<file path="config.mk">
export PLATFORM = asap7
export DESIGN_NAME = parity_framer
export DESIGN_NICKNAME = d
export VERILOG_FILES = /design/src/rtl/parity_pkg.sv /design/src/rtl/parity_lane.sv /design/src/rtl/parity_framer.sv
export SDC_FILE = /design/constraint.sdc
export NUM_CORES = 1
export LEC_CHECK = 0
export BUFFER_PORTS_ARGS = -buffer_cell BUFx2_ASAP7_75t_R
export CORE_MARGIN = 0.75
export CORE_UTILIZATION = 32
export CORNER = BC
export DETAILED_ROUTE_END_ITERATION = 6
export PLACE_DENSITY = 0.54
export REMOVE_ABC_BUFFERS = 1
export SKIP_LAST_GASP = 1
export SLEW_MARGIN = 5
export SYNTH_ARGS = -nofsm -noshare
export SYNTH_HDL_FRONTEND = slang
export SYNTH_SLANG_ARGS = --single-unit
</file>
<file path="constraint.sdc">
# times in ps, capacitances in fF
create_clock -name clk -period 170 [get_ports clk]
set_clock_uncertainty 15 [all_clocks]
set_input_delay 8.5 -clock clk [delete_from_list [all_inputs] [get_ports clk]]
set_output_delay 8.5 -clock clk [all_outputs]
set_load 0.5 [all_outputs]
</file>
<file path="src/rtl/parity_pkg.sv">
// Shared state encoding, mode constants and parity helper for the parity framer.
package parity_pkg;

    typedef enum logic {
        S_DATA = 1'b0,
        S_PAR  = 1'b1
    } state_e;

    localparam logic MODE_GEN = 1'b0;
    localparam logic MODE_CHK = 1'b1;

    function automatic logic par_of(input logic acc, input logic odd);
        return acc ^ odd;
    endfunction

endpackage

</file>
<file path="src/rtl/parity_lane.sv">
// One serial parity lane: running accumulator, visible parity, frame result and check error.
module parity_lane
    import parity_pkg::*;
#(
    parameter logic ODD_BIT = 1'b0
) (
    input  logic clk,
    input  logic rst_n,
    input  logic x,
    input  logic clr,
    input  logic acc_en,
    input  logic gen_done,
    input  logic chk_done,
    output logic z,
    output logic p,
    output logic err
);

    logic acc_q, acc_d;
    logic z_q, z_d;
    logic p_q, p_d;
    logic err_q, err_d;

    // Lane next-state: z shows the parity including the last accepted bit, even when acc is cleared
    always_comb begin
        acc_d = acc_q;
        z_d   = z_q;
        p_d   = p_q;
        err_d = err_q;
        if (clr) begin
            acc_d = 1'b0;
            z_d   = ODD_BIT;
        end else if (acc_en) begin
            acc_d = acc_q ^ x;
            z_d   = par_of(acc_q ^ x, ODD_BIT);
        end else if (gen_done) begin
            acc_d = 1'b0;
            z_d   = par_of(acc_q ^ x, ODD_BIT);
            p_d   = par_of(acc_q ^ x, ODD_BIT);
            err_d = 1'b0;
        end else if (chk_done) begin
            acc_d = 1'b0;
            z_d   = ODD_BIT;
            p_d   = x;
            err_d = x ^ par_of(acc_q, ODD_BIT);
        end else begin
            acc_d = acc_q;
            z_d   = z_q;
        end
    end

    // Lane registers
    always_ff @(posedge clk or negedge rst_n) begin
        if (!rst_n) begin
            acc_q <= 1'b0;
            z_q   <= ODD_BIT;
            p_q   <= 1'b0;
            err_q <= 1'b0;
        end else begin
            acc_q <= acc_d;
            z_q   <= z_d;
            p_q   <= p_d;
            err_q <= err_d;
        end
    end

    assign z   = z_q;
    assign p   = p_q;
    assign err = err_q;

endmodule

</file>
<file path="src/rtl/parity_framer.sv">
// Multi-lane serial parity framer: shared frame FSM and bit counter driving one parity_lane per channel.
module parity_framer
    import parity_pkg::*;
#(
    parameter int N_CH      = 1,
    parameter int FRAME_LEN = 8,
    parameter int ODD       = 0
) (
    input  logic            clk,
    input  logic            rst_n,
    input  logic [N_CH-1:0] x,
    input  logic            x_valid,
    input  logic            mode,
    input  logic            clear,
    output logic [N_CH-1:0] z,
    output logic            p_valid,
    output logic [N_CH-1:0] p,
    output logic [N_CH-1:0] err
);

    localparam int       CW      = $clog2(FRAME_LEN + 1);
    localparam logic     ODD_BIT = (ODD != 0) ? 1'b1 : 1'b0;
    localparam [CW-1:0]  LAST    = CW'(FRAME_LEN - 1);

    state_e        state_q, state_d;
    logic [CW-1:0] cnt_q, cnt_d;
    logic          mode_q, mode_d;
    logic          p_valid_q, p_valid_d;
    logic          eff_mode_s;
    logic          lane_clr_s, acc_en_s, gen_done_s, chk_done_s;

    // Frame FSM: mode is taken from the port only at the start of a frame
    always_comb begin
        state_d     = state_q;
        cnt_d       = cnt_q;
        mode_d      = mode_q;
        p_valid_d   = 1'b0;
        lane_clr_s  = 1'b0;
        acc_en_s    = 1'b0;
        gen_done_s  = 1'b0;
        chk_done_s  = 1'b0;
        eff_mode_s  = mode_q;
        if (clear) begin
            state_d    = S_DATA;
            cnt_d      = '0;
            lane_clr_s = 1'b1;
        end else begin
            case (state_q)
                S_DATA: begin
                    eff_mode_s = (cnt_q == '0) ? mode : mode_q;
                    mode_d     = eff_mode_s;
                    if (x_valid) begin
                        if (cnt_q == LAST) begin
                            if (eff_mode_s == MODE_GEN) begin
                                gen_done_s = 1'b1;
                                p_valid_d  = 1'b1;
                                cnt_d      = '0;
                            end else begin
                                acc_en_s = 1'b1;
                                cnt_d    = cnt_q + CW'(1);
                                state_d  = S_PAR;
                            end
                        end else begin
                            acc_en_s = 1'b1;
                            cnt_d    = cnt_q + CW'(1);
                        end
                    end else begin
                        cnt_d = cnt_q;
                    end
                end
                S_PAR: begin
                    if (x_valid) begin
                        chk_done_s = 1'b1;
                        p_valid_d  = 1'b1;
                        cnt_d      = '0;
                        state_d    = S_DATA;
                    end else begin
                        state_d = S_PAR;
                    end
                end
                default: begin
                    state_d    = S_DATA;
                    cnt_d      = '0;
                    lane_clr_s = 1'b1;
                end
            endcase
        end
    end

    // Shared FSM, counter, mode and strobe registers
    always_ff @(posedge clk or negedge rst_n) begin
        if (!rst_n) begin
            state_q   <= S_DATA;
            cnt_q     <= '0;
            mode_q    <= MODE_GEN;
            p_valid_q <= 1'b0;
        end else begin
            state_q   <= state_d;
            cnt_q     <= cnt_d;
            mode_q    <= mode_d;
            p_valid_q <= p_valid_d;
        end
    end

    assign p_valid = p_valid_q;

    for (genvar g = 0; g < N_CH; g++) begin : g_lane
        parity_lane #(
            .ODD_BIT(ODD_BIT)
        ) u_lane (
            .clk     (clk),
            .rst_n   (rst_n),
            .x       (x[g]),
            .clr     (lane_clr_s),
            .acc_en  (acc_en_s),
            .gen_done(gen_done_s),
            .chk_done(chk_done_s),
            .z       (z[g]),
            .p       (p[g]),
            .err     (err[g])
        );
    end

endmodule

</file>
* Yosys cells after proc, flatten, opt, wreduce, memory -nomap -nowiden
Index checks and enable logic that the tools add are counted.
** Storage, ports and cells
- Register bits after elaboration :: 11
- Word-level logic and storage cells :: 62
- Output and inout bits :: 4
** Operators by class
- Add/sub/neg operators :: 1
- Mux-type cells :: 39
- Bitwise gates (word level) :: 5
- Reduce and logical (&&, ||, !) cells :: 6
- Equality and inequality tests :: 3
** Operator list (number)
- $mux 1 :: 31
- $mux 4 :: 5
- $pmux 4 s2 :: 1
- $ne 3x3->1 const B :: 2
- $add 4x1->4 const B :: 1
- $eq 4x3->1 const B :: 1
- $logic_not 4->1 :: 1
- $not 1->1 :: 4
- $pmux 1 s2 :: 2
- $reduce_and 2->1 :: 2
- $reduce_bool 4->1 :: 1
- $reduce_and 3->1 :: 1
- $reduce_bool 2->1 :: 1
- $xor 1x1->1 :: 1

* Longest topological paths before layout
Gate-level depths: netlist (run 1).
- Depth in word-level cells :: 10
- Mapped depth :: 5
- Gate-level depth less buffers :: 4

* Cells and area by module
Synthesis (run 1) repeated with hierarchy kept, for this count alone.
** Unflattened totals
- Cell total of the unflattened synthesis :: 79
- Area total of the unflattened synthesis :: 10.745 um2
** Modules (own cells, without submodules)
- parity_framer :: area each 6.838 um2, seq. area each 2.654 um2, cells each 51, times used 1
- parity_lane :: area each 3.907 um2, seq. area each 1.516 um2, cells each 28, times used 1

* Least setup slack after synthesis (run 1)
No wires, ideal clock.
- Path type :: register to register
- From :: reg cnt_q[0]
- To :: reg cnt_q[3]
- Setup slack :: -4.8 ps
- Required time :: 140.2 ps
- Cell stages (with the launch flop) :: 6
- Data arrival time :: 145.0 ps
- Buffers on the path :: 1
- Cells stage by stage :: DFFASRHQNx1 BUFx6f OR3x1 OR4x1 NAND2x1 AO32x2
** Between the ends
- Cells in the longest elaborated chain, start to end :: 7
- Elaborated cells between the ends (all ways) :: 9
- Those cells by class :: add/sub: 1; eq/ne: 1; mux: 6; reduce/logical: 1
** RTL lines
- from (decl) :: line parity_framer.sv:26 : logic [CW-1:0] cnt_q, cnt_d;
- from (signal assigned) :: line parity_framer.sv:99 : cnt_q <= cnt_d;
- parallel branches: the longest is 3 deep, another holds $add 4x1->4
- $mux 4 (*) :: line parity_framer.sv:53 : if (cnt_q == LAST) begin
- $mux 4 (*) :: line parity_framer.sv:52 : if (x_valid) begin
- $pmux 4 s2 (*) :: line parity_framer.sv:48 : case (state_q)
- $mux 4 (*) :: line parity_framer.sv:43 : if (clear) begin
Mark *: on every way between the ends. The select of a mux whose other input is x is not followed.
A chain may end at the register's enable or synchronous reset.

* Worst setup path after layout (run 1)
- From :: reg cnt_q[2]
- To :: reg cnt_q[3]
Same word-level chain as after synthesis.

==> results.md, run 1 <==
- Avg WL per Cell: 1.09 um
- Register bit count reported by yosys: 11
- M3 wire length: 74 um
- Post-route cell area: 12.2 um^2
- Mapped Area: 8.68 um^2
- H-tree Lvls: 1
- Crit. End Element: flip-flop
- Rel. slew slack: 87.8%
- Setup TNS Final: 0 ps
- Vias in the first global route: 647
- Critical Path Fanout Max: 3
- Final period utilization: 99.2%
- Yosys cell types: 23
- Seq pwr share: 41.4%
- WP depth: 4
- Clk pin slew, worst setup/hold paths: 16 ps
- Comb pwr share: 21.9%
- Routability Congestion: 0.477
- Crit path cell chain: OR3x1 > OR4x1 > NAND2x1 > AO32x2
- Root buffer cell: BUFx2
- Clock network power share: 36.7%
- Vias/cell: 4.88
- Port Buffers: 9
- Total chip power: 0.178 mW
- Arrival time worst endpoint: 170 ps
- Crit-path slowest cell: DFFASRHQNx1
- Layout area overhead: 40.3%
- CTS Buf Count: 3
- Final Hold Viols: 0
- Nets: 108
- Pwr dens: 14,600 mW/mm^2
- DR WL M4: 8 um
- Critical path launch point type: flip-flop
- Hold depth: 4
- CP top delay family: simple AND/OR/NAND/NOR gates
- RSZ-0062 raised after global routing: true
- Hold_ws: 3.40 ps
- Setup violators final: 0
- Drt pass-1 iters: 2
- Setup Crit Path Kind: flip-flop to flip-flop
- Dpl hpwl: 114 um
- Total core area: 26.6 um^2
- WL final: 152 um
- Vias: 678
- Fin crit period: 169 ps
- Slowest stage delay, CP: 47 ps
- Cell area after placement: 10.9 um^2
- CTS sink cnt: 11
- Initial DRC count: 6
- # rows: 19
- Fmax: 5930 MHz
- WP buf/inv: 0
- CTS tree: built
- Clock latency on the worst-skew pair: 30 ps
- Syn avg cell area: 0.136 um^2
- Die area: 45.0 um^2
- Post-synthesis cell count: 64
- Initial Utilization: 32.6%
- DP Cell Count: 122
- Worst Tran Pin Value: 39.1 ps
- Clock buffer depth: 2
- Req. time, crit path: 172 ps
- Pint: 0.120 mW
- First-pass GRT wire length: 260 um
- Wl on M2: 63 um
- Final Max Slew Viols: 0
- I/O pin cnt: 10
- Top layer in use: M5
- Fin cells: 139
- Sw frac: 32.3%
- Psw: 0.0575 mW
- Hold WC Path Type: input pin to flip-flop
- Residual DRC: 0
- Die X-Extent: 6.71 um
- Synth warn: 1
- Chip height: 6.71 um
- Antenna diodes: 0
- Status: complete, no violations
- Reg2Reg Depth: 4
- GRT overflow: 0
- Max-cap violation count: 0
- Seq/Total Area, Yosys: 48.1%
- VDD IR max: 5120 uV
- Number of routed nets with antenna violations: 0
- Total setup buffers inserted after CTS: 0
- Leakage: 5.78 nW
- Share of post-route cells with drive strength above 1: 37.6%
- Pin count of the biggest net entering global routing: 12
- Total track usage: 4.87%
- Fillcell total: 148
==> path summary, 6_finish.rpt <==
kind | startpoint | to | slack [ps]
worst max-delay path | cnt_q[2]$_DFFE_PN0P_ | cnt_q[3]$_DFFE_PN0P_ | 1
worst min-delay path | x | g_lane[0].u_lane.p$_DFFE_PN0P_ | 3
worst max register to register | cnt_q[2]$_DFFE_PN0P_ | cnt_q[3]$_DFFE_PN0P_ | 1
worst min register to register | g_lane[0].u_lane.z$_DFFE_PN0P_ | g_lane[0].u_lane.z$_DFFE_PN0P_ | 33
max in group asynchronous | rst_n | g_lane[0].u_lane.err$_DFFE_PN0P_ | 120
min in group asynchronous | rst_n | g_lane[0].u_lane.p$_DFFE_PN0P_ | 9
==> worst min-delay path, cell delays in order <==
cell and delay [ps]:
BUFx2 12, AND4x1 12, AO221x1 14, AO21x2 14
==> kinds of logic (layout without fill, tap and decap cells) <==
| logic type | Yosys count | count (layout) | synth area share [%] |
|---|---|---|---|
| simple gates | 19 | 19 | 20.3 |
| buf+inv | 17 | 44 | 10.6 |
| compound gates | 15 | 15 | 18.7 |
| flops | 11 | 11 | 48.1 |
| other cells | 1 | 11 | 0.504 |
| xor+xnor | 1 | 1 | 1.85 |
==> synth_stat cells <==
master,instances,area [um^2]
INVx1,13,0.569
DFFASRHQNx1,11,4.17
NAND2x1,8,0.700
AO21x1,5,0.437
AND4x1,3,0.306
OR3x1,3,0.262
AOI21x1,2,0.233
BUFx2,2,0.146
OA211x2,2,0.233
OR4x1,2,0.204
AND2x2,1,0.0875
AO21x2,1,0.102
AO221x1,1,0.146
AO32x1,1,0.117
AO32x2,1,0.131
BUFx6f,1,0.146
INVx2,1,0.0583
NOR2x1,1,0.0875
OA21x2,1,0.102
OAI21x1,1,0.117
OR5x1,1,0.117
TIEHIx1,1,0.0437
XNOR2x2,1,0.160
==> final cells by class <==
cell class / count / area, um^2 / area share, %
multi-input combinational: 35 / 3.54 / 29.1
tap: 38 / 1.11 / 9.10
timing repair buffer: 26 / 1.95 / 16.0
inverter: 14 / 0.627 / 5.15
tie: 11 / 0.481 / 3.95
sequential: 11 / 4.17 / 34.3
clock buffer: 4 / 0.292 / 2.40
==> sequential cells by signal, indices dropped and copies added (netlist names) <==
| name | count |
|---|---|
| cnt_q | 4 |
| g_lane.u_lane.acc_q | 1 |
| g_lane.u_lane.err | 1 |
| g_lane.u_lane.p | 1 |
| g_lane.u_lane.z | 1 |
| mode_q | 1 |
| p_valid | 1 |
| state_q | 1 |
==> routing by layer <==
layer  vias up  GRT usage, %
M3          20          9.81
M1         275             -
M2         375          10.1
M4           8          1.37
M7           -             0
M5           0          2.64
M6           0             0
==> power by group through the flow <==
stage / sequential (mW) / clock (mW) / combinational (mW)
4_1_cts: 0.0736 / 0.0665 / 0.0386
2_1_floorplan: 0.0765 / 0 / 0.0196
3_3_place_gp: 0.0754 / 0 / 0.0327
5_1_grt: 0.0738 / 0.0709 / 0.0414
3_5_place_dp: 0.0753 / 0 / 0.0328
6_report: 0.0736 / 0.0654 / 0.0389
==> per-stage QoR <==
step,setup slack (ps),utilization (%)
after floorplan,-7.99,-
after global placement,5.59,41.1
after detailed placement,3.67,41.1
after CTS,-0.000985,45.5
after global routing,-2.38,45.8
final,1.31,45.8
==> cells in the final DEF (no fill, tap or decap), drive strengths merged <==
master and n:
OA21 1, INV 14, BUF 30, XNOR2 1
AO221 1, OR5 1, OA211 2, NAND2 8
AOI21 2, AO21 6, DFFASRHQN 11, AO32 2
TIEHI 11, OAI21 1, OR3 3, AND2 1
NOR2 1, OR4 2, AND4 3
==> what timing repair did <==
item                                    CTS  global route
endpoints found under the hold margin    18             1
gates resized for setup                   0             0
endpoints found under the setup margin    0             1
hold buffers                             12             1
(Power assumes the default switching activity.)
==> inputs of run 2 (changes only) <==
- PLACE_DENSITY: 0.54 -> 0.53
- clock period: 170 -> 210 ps (I/O delays scaled with it)
==> run 2 against run 1 <==
Net effect:
- the flow now finishes with violations (negative hold slack)
- clock power is 21% lower
- worst setup slack better by 29 ps
- cell area is 3.2% lower
- sequential share of layout area is 1.1 points higher
- total power is 21% lower
- worst hold slack worse by 3.9 ps
- fmax is 6.1% lower
- clock-buffer cell count stayed put
- first-iteration DRC count is 17% higher
- largest cell class unchanged
- register-to-register slack better by 29 ps
- sequential power is 18% lower
==> results.md, run 2 (synthesis results as in run 1) <==
- Commonest non-fill, non-tap cell in the layout: BUFx2
- Total setup buffers inserted after CTS: 0
- Setup Crit Path Kind: flip-flop to flip-flop
- Leakage: 5.37 nW
- # rows: 19
- Psw: 0.0449 mW
- CTS sink cnt: 11
- Rel. slew slack: 87.3%
- Antenna diodes: 0
- Fin crit period: 180 ps
- Final Max Slew Viols: 0
- H-tree Lvls: 1
- Arrival time worst endpoint: 182 ps
- I/O pin cnt: 10
- VDD IR max: 4210 uV
- Comb pwr share: 20.6%
- Setup violators final: 0
- Clock buffer depth: 2
- Vias/cell: 4.88
- Initial DRC count: 7
- Hold WC Path Type: input pin to asynchronous set/reset pin
- Max FFs per register: 4
- Biggest register: cnt_q
- Routability Congestion: 0.460
- Setup ws final: 30.3 ps
- Layout area overhead: 35.8%
- Worst Tran Pin Value: 40.6 ps
- R2R Setup Slk: 30 ps
- Critical path launch point type: flip-flop
- Nets: 103
- GRT overflow: 0
- Seq pwr share: 42.6%
- Drt pass-1 iters: 2
- Port Buffers: 9
- Grt M2 use: 11.0%
- Clock latency on the worst-skew pair: 30 ps
- Final Hold Viols: 5
- WP buf/inv: 0
- Setup TNS Final: 0 ps
- Crit. End Element: flip-flop
- Status: complete, but fails checks
- CTS tree: built
- Multi-input gate area: 3.54 um^2
- Post-route cell area: 11.8 um^2
- Avg WL per Cell: 1.09 um
- Number of routed nets with antenna violations: 0
- Residual DRC: 0
- Crit-path slowest cell: DFFASRHQNx1
- Pint: 0.0960 mW
- Slowest stage delay, CP: 54 ps
- CP top delay family: simple AND/OR/NAND/NOR gates
- Fillcell total: 143
- Critical Path Fanout Max: 5
- Initial Utilization: 32.6%
- Hold_ws: -0.512 ps
- CTS Buf Count: 3
- Total chip power: 0.141 mW
- Pre-CTS setup slack: 33.4 ps
- CP Launch Point: cnt_q[1]$_DFFE_PN0P_
- Cell area after placement: 10.8 um^2
- Pwr dens: 12,000 mW/mm^2
- RSZ-0062 raised after global routing: false
- Sw frac: 31.9%
- Chip height: 6.71 um
- Total track usage: 4.73%
- Most frequent cells in the layout: BUFx2 (23), INVx1 (13), DFFASRHQNx1 (11), TIEHIx1 (11), NAND2x1 (8)
- Fmax: 5560 MHz
- Share of post-route cells with drive strength above 1: 34.4%
- Storage cell area: 4.17 um^2
- Dpl hpwl: 108 um
- Clock network power share: 36.8%
- Die area: 45.0 um^2
- Global routing's busiest layer: M2
- M3 Track Usage GR: 8.98%
- Crit path cell chain: OR3x1 > OR4x1 > NAND2x1 > AO32x2
- Vias in the first global route: 634
- Failing checks: negative hold slack
- Total core area: 26.6 um^2
- FF-to-FF End: cnt_q[3]$_DFFE_PN0P_
- Final period utilization: 85.6%
- WP depth: 4
- Reg2Reg Depth: 4
- Pin count of the biggest net entering global routing: 12
- Vias: 654
- First-pass GRT wire length: 259 um
- Critical Path End: cnt_q[3]$_DFFE_PN0P_
- Max-cap violation count: 0
- Global Route M4 Usage: 1.57%
- Clk pin slew, worst setup/hold paths: 16 ps
- WL final: 146 um
- Req. time, crit path: 212 ps
- Worst flop-to-flop path startpoint: cnt_q[1]$_DFFE_PN0P_
- Die X-Extent: 6.71 um
- Root buffer cell: BUFx2
-- run 2: cell type report --
| type | instances | share of cell area (%) |
|---|---|---|
| timing repair buffer | 21 | 13.2 |
| tap | 38 | 9.41 |
| clock buffer | 4 | 2.48 |
| inverter | 14 | 5.32 |
| sequential | 11 | 35.4 |
| multi-input combinational | 35 | 30.1 |
| tie | 11 | 4.08 |
-- run 2: tightest hold or removal path, delay by kind of cell --
kind	cells	cell delay [ps]
buf+inv	4	57
-- run 2: per-stage QoR --
step | cells | utilization [%]
6_report | 134 | 44.3
5_1_grt | 134 | 44.3
4_1_cts | 134 | 44.3
3_5_place_dp | 120 | 40.5
3_3_place_gp | 120 | 40.5
2_1_floorplan | 71 | -
-- run 2: power by group through the flow --
stage / logic, mW / clock network, mW / registers, mW
2_1_floorplan: 0.0159 / 0 / 0.0620
3_3_place_gp: 0.0253 / 0 / 0.0614
3_5_place_dp: 0.0253 / 0 / 0.0614
4_1_cts: 0.0292 / 0.0531 / 0.0600
5_1_grt: 0.0311 / 0.0562 / 0.0603
6_report: 0.0290 / 0.0518 / 0.0600
-- run 2: worst min path at each step --
stage          start                                to  cells after the start
2_1_floorplan  rst_n              cnt_q[0]$_DFFE_PN0P_                      0
3_3_place_gp   rst_n    g_lane[0].u_lane.z$_DFFE_PN0P_                      1
3_5_place_dp   rst_n              cnt_q[3]$_DFFE_PN0P_                      1
4_1_cts        rst_n  g_lane[0].u_lane.err$_DFFE_PN0P_                      4
5_1_grt        rst_n    g_lane[0].u_lane.z$_DFFE_PN0P_                      4
6_report       rst_n              cnt_q[2]$_DFFE_PN0P_                      4
-- run 2: what timing repair did --
action,4_1_cts,5_1_grt
resized for setup,0,0
hold buffers,10,0
endpoints found under the setup margin,0,0
endpoints found under the hold margin,17,0
-- run 2: routing by layer --
layer,part of all wire [%],wire (um)
M2,43,63
M3,48,70
M4,6.2,9
M5,2.1,3
M6,0,0
M7,0,0
